File: src/rtl/imm_decode_unit.sv
`default_nettype none
// ============================================================================
// Module      : imm_decode_unit
// Description : RISC-V immediate decoder behind a 2-entry skid buffer.
//               Decodes the immediate, format code and legality of an
//               instruction word at input transfer and presents the result
//               one cycle later, with full-throughput valid/ready handshakes.
// Revision    : 1.0 - initial release
// ============================================================================
module imm_decode_unit #(
  parameter int XLEN    = 32,
  parameter int SHAMT_W = (XLEN == 64) ? 6 : 5
) (
  input  logic            clk_i,
  input  logic            rst_i,
  input  logic            flush_i,
  input  logic            in_valid_i,
  output logic            in_ready_o,
  input  logic [31:0]     data_i,
  output logic            out_valid_o,
  input  logic            out_ready_i,
  output logic [XLEN-1:0] data_o,
  output logic [2:0]      fmt_o,
  output logic            illegal_o
);

  // Format codes presented on fmt_o
  localparam logic [2:0] FMT_R   = 3'd0;
  localparam logic [2:0] FMT_I   = 3'd1;
  localparam logic [2:0] FMT_S   = 3'd2;
  localparam logic [2:0] FMT_B   = 3'd3;
  localparam logic [2:0] FMT_U   = 3'd4;
  localparam logic [2:0] FMT_J   = 3'd5;
  localparam logic [2:0] FMT_ILL = 3'd7;

  // Major opcodes recognised by the decoder
  localparam logic [6:0] OP_LOAD   = 7'b0000011;
  localparam logic [6:0] OP_IMM    = 7'b0010011;
  localparam logic [6:0] OP_JALR   = 7'b1100111;
  localparam logic [6:0] OP_STORE  = 7'b0100011;
  localparam logic [6:0] OP_BRANCH = 7'b1100011;
  localparam logic [6:0] OP_LUI    = 7'b0110111;
  localparam logic [6:0] OP_AUIPC  = 7'b0010111;
  localparam logic [6:0] OP_JAL    = 7'b1101111;
  localparam logic [6:0] OP_REG    = 7'b0110011;
  localparam logic [6:0] OP_IMM32  = 7'b0011011;

  // Word-sized shift instructions always carry a 5-bit shamt
  localparam int SHAMT_W32 = 5;

  // --------------------------------------------------------------------------
  // Combinational decode of the incoming word
  // --------------------------------------------------------------------------
  logic [6:0]      opcode;
  logic [2:0]      funct3;
  logic            is_shift;
  logic [31:0]     imm32;
  logic [XLEN-1:0] dec_imm;
  logic [2:0]      dec_fmt;
  logic            dec_ill;

  assign opcode   = data_i[6:0];
  assign funct3   = data_i[14:12];
  assign is_shift = (funct3 == 3'b001) || (funct3 == 3'b101);

  // Build a 32-bit sign-correct immediate; widening to XLEN happens below
  always_comb begin
    imm32   = 32'd0;
    dec_fmt = FMT_ILL;
    dec_ill = 1'b1;
    unique case (opcode)
      OP_LOAD, OP_JALR: begin
        imm32   = {{20{data_i[31]}}, data_i[31:20]};
        dec_fmt = FMT_I;
        dec_ill = 1'b0;
      end
      OP_IMM: begin
        // Shift-immediates carry a zero-extended shamt, not a signed value
        if (is_shift) begin
          imm32 = 32'(data_i[20 +: SHAMT_W]);
        end else begin
          imm32 = {{20{data_i[31]}}, data_i[31:20]};
        end
        dec_fmt = FMT_I;
        dec_ill = 1'b0;
      end
      OP_IMM32: begin
        // Word-immediate ops only exist on the 64-bit machine
        if (XLEN == 64) begin
          if (is_shift) begin
            imm32 = 32'(data_i[20 +: SHAMT_W32]);
          end else begin
            imm32 = {{20{data_i[31]}}, data_i[31:20]};
          end
          dec_fmt = FMT_I;
          dec_ill = 1'b0;
        end
      end
      OP_STORE: begin
        imm32   = {{20{data_i[31]}}, data_i[31:25], data_i[11:7]};
        dec_fmt = FMT_S;
        dec_ill = 1'b0;
      end
      OP_BRANCH: begin
        imm32   = {{19{data_i[31]}}, data_i[31], data_i[7],
                   data_i[30:25], data_i[11:8], 1'b0};
        dec_fmt = FMT_B;
        dec_ill = 1'b0;
      end
      OP_LUI, OP_AUIPC: begin
        imm32   = {data_i[31:12], 12'd0};
        dec_fmt = FMT_U;
        dec_ill = 1'b0;
      end
      OP_JAL: begin
        imm32   = {{11{data_i[31]}}, data_i[31], data_i[19:12],
                   data_i[20], data_i[30:21], 1'b0};
        dec_fmt = FMT_J;
        dec_ill = 1'b0;
      end
      OP_REG: begin
        imm32   = 32'd0;
        dec_fmt = FMT_R;
        dec_ill = 1'b0;
      end
      default: begin
        imm32   = 32'd0;
        dec_fmt = FMT_ILL;
        dec_ill = 1'b1;
      end
    endcase
  end

  // Every 32-bit immediate already holds its sign in bit 31, so widening
  // only needs to replicate that bit.
  generate
    if (XLEN > 32) begin : g_widen
      assign dec_imm = {{(XLEN-32){imm32[31]}}, imm32};
    end else begin : g_native
      assign dec_imm = imm32;
    end
  endgenerate

  // --------------------------------------------------------------------------
  // Skid buffer: output register plus one skid entry
  // --------------------------------------------------------------------------
  logic            out_valid_q, out_valid_n;
  logic [XLEN-1:0] out_data_q,  out_data_n;
  logic [2:0]      out_fmt_q,   out_fmt_n;
  logic            out_ill_q,   out_ill_n;
  logic            skid_valid_q, skid_valid_n;
  logic [XLEN-1:0] skid_data_q,  skid_data_n;
  logic [2:0]      skid_fmt_q,   skid_fmt_n;
  logic            skid_ill_q,   skid_ill_n;
  logic            in_ready_q;
  logic            in_xfer;
  logic            out_free;

  assign in_xfer  = in_valid_i && in_ready_q;
  // The output register can take a new entry if it is empty or draining now
  assign out_free = !out_valid_q || out_ready_i;

  // Next-state steering: skid drains first to preserve order, otherwise the
  // new word goes to the output register, or to the skid when output stalls
  always_comb begin
    out_valid_n  = out_valid_q;
    out_data_n   = out_data_q;
    out_fmt_n    = out_fmt_q;
    out_ill_n    = out_ill_q;
    skid_valid_n = skid_valid_q;
    skid_data_n  = skid_data_q;
    skid_fmt_n   = skid_fmt_q;
    skid_ill_n   = skid_ill_q;

    if (out_free) begin
      if (skid_valid_q) begin
        // in_ready is low while the skid is full, so no new word arrives here
        out_valid_n  = 1'b1;
        out_data_n   = skid_data_q;
        out_fmt_n    = skid_fmt_q;
        out_ill_n    = skid_ill_q;
        skid_valid_n = 1'b0;
      end else if (in_xfer) begin
        out_valid_n = 1'b1;
        out_data_n  = dec_imm;
        out_fmt_n   = dec_fmt;
        out_ill_n   = dec_ill;
      end else begin
        out_valid_n = 1'b0;
      end
    end else if (in_xfer) begin
      skid_valid_n = 1'b1;
      skid_data_n  = dec_imm;
      skid_fmt_n   = dec_fmt;
      skid_ill_n   = dec_ill;
    end
  end

  // State register; reset and flush both empty the buffer, reset wins
  always_ff @(posedge clk_i) begin
    if (rst_i || flush_i) begin
      out_valid_q  <= 1'b0;
      out_data_q   <= '0;
      out_fmt_q    <= FMT_R;
      out_ill_q    <= 1'b0;
      skid_valid_q <= 1'b0;
      skid_data_q  <= '0;
      skid_fmt_q   <= FMT_R;
      skid_ill_q   <= 1'b0;
      in_ready_q   <= 1'b1;
    end else begin
      out_valid_q  <= out_valid_n;
      out_data_q   <= out_data_n;
      out_fmt_q    <= out_fmt_n;
      out_ill_q    <= out_ill_n;
      skid_valid_q <= skid_valid_n;
      skid_data_q  <= skid_data_n;
      skid_fmt_q   <= skid_fmt_n;
      skid_ill_q   <= skid_ill_n;
      // Registered ready: accept whenever the skid will be free next cycle
      in_ready_q   <= !skid_valid_n;
    end
  end

  assign in_ready_o  = in_ready_q;
  assign out_valid_o = out_valid_q;
  assign data_o      = out_data_q;
  assign fmt_o       = out_fmt_q;
  assign illegal_o   = out_ill_q;

endmodule
`default_nettype wire

File: config.mk
export PLATFORM = asap7
export DESIGN_NAME = imm_decode_unit
export DESIGN_NICKNAME = d
export VERILOG_FILES = /design/src/rtl/imm_decode_unit.sv
export SDC_FILE = /design/constraint.sdc
export NUM_CORES = 1
export LEC_CHECK = 0
export BUFFER_PORTS_ARGS = -buffer_cell BUFx4_ASAP7_75t_R
export CAP_MARGIN = 20
export CORE_AREA = 1 1 11.9 12.1
export CORNER = TC
export DETAILED_ROUTE_END_ITERATION = 8
export DIE_AREA = 0 0 12.9 13.1
export PLACE_DENSITY = 0.84
export SYNTH_ARGS = -nofsm -noshare
export SYNTH_HDL_FRONTEND = slang
export SYNTH_SLANG_ARGS = --single-unit
File: constraint.sdc
# times in ps, capacitances in fF
create_clock -name clk_i -period 310 [get_ports clk_i]
set_clock_uncertainty 20 [all_clocks]
set_input_delay 77.5 -clock clk_i [delete_from_list [all_inputs] [get_ports clk_i]]
set_output_delay 77.5 -clock clk_i [all_outputs]
set_load 1 [all_outputs]
==> flow_summary.ini, run 1 <==
[status]
status = finished, final reports clean

[die]
die_w_microns = 12.9
die-area_sq_um = 169
initial_utilization = 0.491
ioPinCount = 75
core_area_sq_um = 117
die_h_microns = 13.1
placementRows = 40

[logic_synthesis]
synth_commonest_cells = DFFHQNx1 (75), INVx1 (74), OA21x2 (67)
synth_top_cell_by_area = DFFHQNx1
yosysSeqAreaShare = 0.380
synth_area_per_cell_sq_um = 0.124
synth_fp_nets = 500
synth_area_leaders = DFFHQNx1 (38%), OA211x2 (13%), OA21x2 (12%)
synth-async-reset-ratio = 0
synth-seq-cells = 75
yosysUniqueCellTypes = 29
ys_warn_count = 1
synth_flop_cell = DFFHQNx1
synth.top_cell.area_share = 0.380
synthCells = 463
yosysMostFrequentCell = DFFHQNx1
synth.cell_area_sq_um = 57.5

[critical_path]
cp-start-kind = flip-flop
cp.required_ps = 349
crit_slowest_cell = DFFHQNx1
r2r_slack_ps = 38
slowest_delay_ps = 66
arrival_ps = 312
path_class = flip-flop to flip-flop
cp_cell_sequence = NOR2x1 -> BUFx6f -> OR3x1 -> AO21x1 -> OA21x2
cp_max_fo = 13
crit_path_end_kind = flip-flop

[power_and_ir_drop]
total_power_uw = 590
p_leak_uw = 0.0735
peakVddDrop_v = 0.00360
powerDensity_mw_per_mm2 = 8500

[placement]
place_hpwl_microns = 858
place_ws_ps = -17.6
portBuffers = 74
placedInstanceArea_sq_um = 67.6
place_congestion = 0.539
dp.cells = 608

[sta]
worst_pin_slew_ps = 86.2
fmax_ghz = 3.67
rsz0062_at_grt = no
final_hold_viol_count = 0
setup_viol = 0
relSlewSlack = 0.730
fin_crit_sh = 0.878
maxSlewViolCount = 0
period_minus_slack_ps = 272
worst_slack_ps = 37.8

[route]
via_per_inst = 7.36
m2Wirelength_microns = 411
drc = 0
postRouteAntennaNets = 0
wl_per_cell_microns = 1.94
first_pass_iters = 4
wl_m4_microns = 150
dr_total_vias = 4579
wl_m3_microns = 575
wirelength_microns = 1210
detail_route.iter0.violations = 208

[clock_tree]
ctsHoldBuffers = 0
cts_made_buffers = 9
cts_setup_buffers = 0
cts_resized = 0
cts_buffer_depth = 2
clock-root-buffer = BUFx4
htree_levels = 3
path_clk_slew_ps = 22
cts_sinks = 75
tritoncts = built
insertion_delay_ps = 62

[cells_and_area]
area_growth_pct = 20.8
finalNonFillerCells = 622
final_util = 0.592
layout-drive-gt1-share = 0.507
nets = 576
finalInstanceArea_sq_um = 69.4
diodes = 0

[grt]
grt_pass1_vias = 4194
grt_max_degree = 82
grt_pass1_wl_microns = 1930
grt_overflow = 0
grt_use_total = 0.0882

[flow_run]
cap_violations = 0

[worst_hold_path]
min_path_type = input port to flip-flop
[cells by family (layout without fill, tap and decap cells)]
kind of cell           Yosys count  count (layout)  synth area share
AOI/OAI and AO/OA              192             192             0.374
DFF                             75              75             0.380
buffers and inverters          116             195             0.116
and+or+nand+nor                 80              80             0.130
[area by class of cell]
| class | instances | area, sq um |
|---|---|---|
| Sequential cell | 75 | 21.9 |
| Inverter | 74 | 3.24 |
| Clock buffer | 14 | 1.87 |
| Tap cell | 80 | 2.33 |
| Multi-Input combinational cell | 272 | 28.9 |
| Timing Repair Buffer | 107 | 11.2 |
| Fill cell | 576 | 47.8 |
[per-stage QoR]
| stage | hold WS (ps) | setup TNS [ps] |
|---|---|---|
| detailed placement | 48.0 | -607 |
| finish | 26.5 | 0 |
| floorplan | 49.2 | 0 |
| global route | 23.6 | 0 |
| CTS | 25.8 | 0 |
| global placement | 48.0 | -456 |
[worst paths after layout]
| check | to | start | cells past startpoint |
|---|---|---|---|
| min reg2reg | data_o[11] | data_o[11] | 2 |
| min | skid_valid_q | out_ready_i | 3 |
| max | data_o[18] | out_valid_o | 5 |
| max reg2reg | data_o[18] | out_valid_o | 5 |
[power by group]
| group | total [uW] | internal [uW] | switching, uW |
|---|---|---|---|
| logic | 86.5 | 47.1 | 39.4 |
| clock network | 209 | 113 | 96.3 |
| registers | 295 | 293 | 2.10 |
[critical path, delay by kind of cell (launching register included)]
kind	cells	cell delay, ps
compound gates	2	80
simple gates	2	68
flops	1	66
buf+inv	1	32
[cells in the final DEF (no fill, tap or decap), types with 2 or more instances in the layout]
cell type   n
AND2x2     14
AND3x1      3
AND4x1      2
AND5x1      2
AO21x1     26
AO221x1    16
AO32x1      8
BUFx10      2
BUFx3      21
BUFx4      83
BUFx4f      2
BUFx6f     11
DFFHQNx1   75
INVx1      74
NAND2x1    14
NOR2x1      6
OA211x2    63
OA21x2     67
OA31x2      3
OAI21x1     7
OR2x2       3
OR3x1      30
OR4x1       2
[registers in the layout, summed over array words and instances (netlist names)]
name,count
data_o,32
fmt_o,3
illegal_o,1
in_ready_o,1
out_valid_o,1
skid_data_q,32
skid_fmt_q,3
skid_ill_q,1
skid_valid_q,1
[routing by layer]
metal  track usage  vias to the layer above
M1               -                     1792
M2           0.195                     2370
M3           0.172                      352
M4          0.0249                       63
M5          0.0412                        2
M6               0                        0
M7               0                        -
(Power assumes the default switching activity.)
==> inputs of run 2 (changes only) <==
--- a/config.mk
+++ b/config.mk
@@ -9,8 +9,11 @@
 export CAP_MARGIN = 20
 export CORE_AREA = 1 1 11.9 12.1
 export CORNER = TC
+export CTS_BUF_LIST = BUFx8_ASAP7_75t_R
+export CTS_CLUSTER_SIZE = 20
 export DETAILED_ROUTE_END_ITERATION = 8
 export DIE_AREA = 0 0 12.9 13.1
+export HOLD_SLACK_MARGIN = 15.0
 export PLACE_DENSITY = 0.84
 export SYNTH_ARGS = -nofsm -noshare
 export SYNTH_HDL_FRONTEND = slang
==> run 2 against run 1 <==
Die area did not move. Global-route usage barely moved. Non-clock buffer count did not move. Largest power group unchanged.
==> flow_summary.ini, run 2 (synthesized netlist as in run 1, its figures left out) <==
[status]
status = finished, final reports clean

[clock_tree]
htree_levels = 3
cts_sinks = 75
cts_buffer_depth = 2
path_clk_slew_ps = 15
clock-root-buffer = BUFx8
cts_resized = 0
ctsHoldBuffers = 0
insertion_delay_ps = 52
tritoncts = built
cts_setup_buffers = 0
cts_made_buffers = 9

[grt]
grt_use_total = 0.0883
grt_overflow = 0
grt_pass1_wl_microns = 1930
grt_pass1_vias = 4205
grt_max_degree = 82

[power_and_ir_drop]
p_leak_uw = 0.0738
pwr-share-comb = 0.143
power.clock.fraction = 0.367
peakVddDrop_v = 0.00323
switching_share = 0.233
total_power_uw = 607
internal_power_uw = 465
powerDensity_mw_per_mm2 = 8710
p_sw_uw = 141
seqPwrFrac = 0.490

[route]
dr_total_vias = 4579
detail_route.iter0.violations = 215
wl_per_cell_microns = 1.94
postRouteAntennaNets = 0
wirelength_microns = 1210
drc = 0
via_per_inst = 7.36
first_pass_iters = 4

[critical_path]
cp-start-kind = input port
r2r-start = out_valid_o
crit_path_end_kind = flip-flop
reg2reg_depth = 5
cp_max_fo = 8
reg2reg_to = data_o[13]
path_class = input port to flip-flop
arrival_ps = 303
r2r_slack_ps = 40
cp.required_ps = 336

[placement]
place_hpwl_microns = 858
place_congestion = 0.539
portBuffers = 74
place_ws_ps = -17.6
dp.cells = 608

[sta]
fmax_ghz = 3.61
period_minus_slack_ps = 277
final_hold_viol_count = 0
relSlewSlack = 0.745
rsz0062_at_grt = no
maxSlewViolCount = 0
fin_crit_sh = 0.894
setup_viol = 0
worst_pin_slew_ps = 81.6
worst_slack_ps = 32.9
holdWs_ps = 38.6

[die]
die_w_microns = 12.9
die_h_microns = 13.1
core_area_sq_um = 117
initial_utilization = 0.491
die-area_sq_um = 169
placementRows = 40
ioPinCount = 75

[worst_hold_path]
whs_endpoint = skid_valid_q
hold_start = out_ready_i
min_path_type = input port to flip-flop
holdPathStages = 3

[cells_and_area]
layout-drive-gt1-share = 0.506
layout_common_cells = INVx1 (75), DFFHQNx1 (75), BUFx4 (74), OA21x2 (67), OA211x2 (63)
nets = 576
finalNonFillerCells = 622
area_growth_pct = 21.2
final_util = 0.595
diodes = 0

[flow_run]
cap_violations = 0
## run 2: power groups by stage
stage	Combinational (uW)	Sequential, uW	Clock (uW)
3_5_place_dp	86.1	307	0
3_3_place_gp	85.4	307	0
4_1_cts	86.4	298	223
2_1_floorplan	53.0	307	0
5_1_grt	90.2	298	232
6_report	86.5	298	223
## run 2: routing by layer
layer	GRT usage	part of all wire	wire length, microns	vias to the layer above
M6	0	0	0	0
M4	0.0235	0.12	151	72
M2	0.194	0.34	412	2348
M1	-	-	-	1792
M5	0.0400	0.057	69	0
M3	0.176	0.48	575	367
M7	0	0	0	-
## run 2: how the worst max path moves through the flow
stage               cells past startpoint  startpoint         endpoint
finish                                  7   data_i[0]  skid_data_q[12]
global route                            7   data_i[0]  skid_data_q[12]
CTS                                     7   data_i[0]  skid_data_q[12]
detailed placement                      7   data_i[0]  skid_data_q[12]
global placement                        7   data_i[0]  skid_data_q[15]
floorplan                               6   data_i[0]       data_o[12]
## run 2: final cells by class
cell class                      count  area [sq um]
Tap cell                           80          2.33
Clock buffer                       11          1.92
Clock inverter                      3         0.190
Sequential cell                    75          21.9
Fill cell                         577          47.5
Inverter                           74          3.24
Multi-Input combinational cell    272          28.9
Timing Repair Buffer              107          11.2
## run 2: critical path, stage by stage
cell and delay [ps]:
BUFx4 24, AND2x2 28, AND5x1 31, AO221x2 44, BUFx3 28, AO221x1 32
OA211x2 38
## run 2: per-stage QoR
step / cell area, sq um / TNS (ps)
detailed placement: 67.6 / -607
floorplan: 57.6 / 0
global route: 69.7 / 0
finish: 69.7 / 0
CTS: 69.7 / 0
global placement: 67.6 / -456
==> inputs of run 3 (changes only) <==
--- a/config.mk
+++ b/config.mk
@@ -7,14 +7,14 @@
 export LEC_CHECK = 0
 export BUFFER_PORTS_ARGS = -buffer_cell BUFx4_ASAP7_75t_R
 export CAP_MARGIN = 20
-export CORE_AREA = 1 1 11.9 12.1
+export CORE_AREA = 1 1 11.8 12
 export CORNER = TC
 export CTS_BUF_LIST = BUFx8_ASAP7_75t_R
 export CTS_CLUSTER_SIZE = 20
 export DETAILED_ROUTE_END_ITERATION = 8
-export DIE_AREA = 0 0 12.9 13.1
+export DIE_AREA = 0 0 12.8 13
 export HOLD_SLACK_MARGIN = 15.0
-export PLACE_DENSITY = 0.84
+export PLACE_DENSITY = 0.85
 export SYNTH_ARGS = -nofsm -noshare
 export SYNTH_HDL_FRONTEND = slang
 export SYNTH_SLANG_ARGS = --single-unit
==> run 3 against run 2 <==
Non-clock buffer count rose by 2. Combinational power barely moved. Global-route usage rose by 0.42 points. Clock power rose by 4%. Fmax rose by 1.3%. Die area fell by 1.5%. Routed wire length rose by 3.8%. Worst hold slack got worse by 1.2 ps. Setup slack improved by 3.6 ps. Largest cell class unchanged.
==> flow_summary.ini, run 3 (synthesized netlist as in run 1, its figures left out) <==
[cells_and_area]
final-seq-area_sq_um = 21.9
layout-drive-gt1-share = 0.509
area_growth_pct = 21.4
multi_input_area_sq_um = 28.9
nets = 578
layout_common_cells = INVx1 (75), DFFHQNx1 (75), BUFx4 (74), OA21x2 (67), OA211x2 (63)
diodes = 0
num-fill-cells = 563
final_util = 0.602

[route]
via_per_inst = 7.42
wl_per_cell_microns = 2.00
dr_total_vias = 4642
postRouteAntennaNets = 0
first_pass_iters = 4
wl_m3_microns = 627
drc = 0
wirelength_microns = 1260
m2Wirelength_microns = 420
detail_route.iter0.violations = 167
wl_m4_microns = 147

[placement]
portBuffers = 74
place_congestion = 0.551
place_hpwl_microns = 895

[sta]
tns_ps = 0
maxSlewViolCount = 0
fin_crit_sh = 0.883
fmax_ghz = 3.66
final_hold_viol_count = 0
worst_pin_slew_ps = 75.7
setup_viol = 0
relSlewSlack = 0.764
period_minus_slack_ps = 274
rsz0062_at_grt = no

[grt]
grt_overflow = 0
grt_pass1_wl_microns = 2010
grt_max_degree = 66
grt_use_total = 0.0925
grt_pass1_vias = 4329

[clock_tree]
cts_sinks = 75
tritoncts = built
cts_setup_buffers = 0
cts_made_buffers = 9
path_clk_slew_ps = 16
cts_resized = 0
cts_buffer_depth = 2
insertion_delay_ps = 53
clock-root-buffer = BUFx8
htree_levels = 3
ctsHoldBuffers = 0

[flow_run]
cap_violations = 0

[critical_path]
cp_top_family = compound AO/OA/AOI/OAI gates
cp_max_fo = 7
crit_buf_inv = 4
reg2reg_depth = 6
crit_path_start = data_i[4]
r2r_slack_ps = 43
cp_common_cell = BUFx6f
crit_slowest_cell = AO221x2
critical_path.endpoint = skid_data_q[15]
cp_cell_sequence = BUFx4 -> INVx1 -> BUFx6f -> OR3x1 -> AO221x2 -> BUFx6f -> AO221x1 -> OA211x2
r2r-start = skid_valid_q
path_class = input port to flip-flop
reg2reg_to = data_o[30]
cp.required_ps = 336
cp-start-kind = input port
arrival_ps = 299
crit_path_end_kind = flip-flop
slowest_delay_ps = 43
crit_cells = 8

[die]
initial_utilization = 0.495
die_h_microns = 13
die_w_microns = 12.8
placementRows = 40
core_area_sq_um = 116
ioPinCount = 75
die-area_sq_um = 166

[status]
status = finished, final reports clean

[worst_hold_path]
min_path_type = input port to flip-flop

[power_and_ir_drop]
p_leak_uw = 0.0738
peakVddDrop_v = 0.00379
powerDensity_mw_per_mm2 = 8800
run 3: worst min path at each step:
| stage | start | end | depth (start not counted) |
|---|---|---|---|
| finish | out_ready_i | skid_valid_q | 3 |
| global route | out_ready_i | skid_valid_q | 3 |
| CTS | out_ready_i | skid_valid_q | 3 |
| detailed placement | data_o[3] | data_o[3] | 2 |
| global placement | data_o[11] | data_o[11] | 2 |
| floorplan | data_o[0] | data_o[0] | 2 |
run 3: report_power, final:
part | internal, uW | leakage, uW | switching (uW) | total [uW]
clock network | 125 | 0.00296 | 105 | 231
logic | 46.7 | 0.0543 | 39.8 | 86.6
registers | 295 | 0.0165 | 2.17 | 297
run 3: area by class of cell:
| class | instances | area share |
|---|---|---|
| multi-input combinational | 272 | 0.414 |
| inverter | 74 | 0.0463 |
| sequential | 75 | 0.313 |
| timing repair buffer | 109 | 0.160 |
| clock inverter | 5 | 0.00480 |
| tap | 80 | 0.0334 |
| clock buffer | 11 | 0.0276 |
run 3: through the flow:
step                      instance area (sq um)  hold slack [ps]  total power (uW)  setup WS (ps)  std cells
after floorplan                            57.6             49.2               360          0.437        463
after global placement                     67.6             47.9               392          -13.5        610
after detailed placement                   67.6             48.0               393          -16.2        610
after CTS                                  69.8             36.6               615           40.3        626
after global routing                       69.8             36.7               628           33.2        626
final                                      69.8             37.5               615           36.4        626
run 3: tightest hold or removal path: cells and delay by family:
kind | cells | cell delay [ps]
buf+inv | 2 | 29
simple gates | 1 | 18
run 3: routing by layer:
layer,up-vias,part of all wire,GRT usage
M1,1798,-,-
M2,2411,0.33,0.205
M3,365,0.50,0.186
M4,68,0.12,0.0235
M5,0,0.048,0.0379
M6,0,0,0
M7,-,0,0
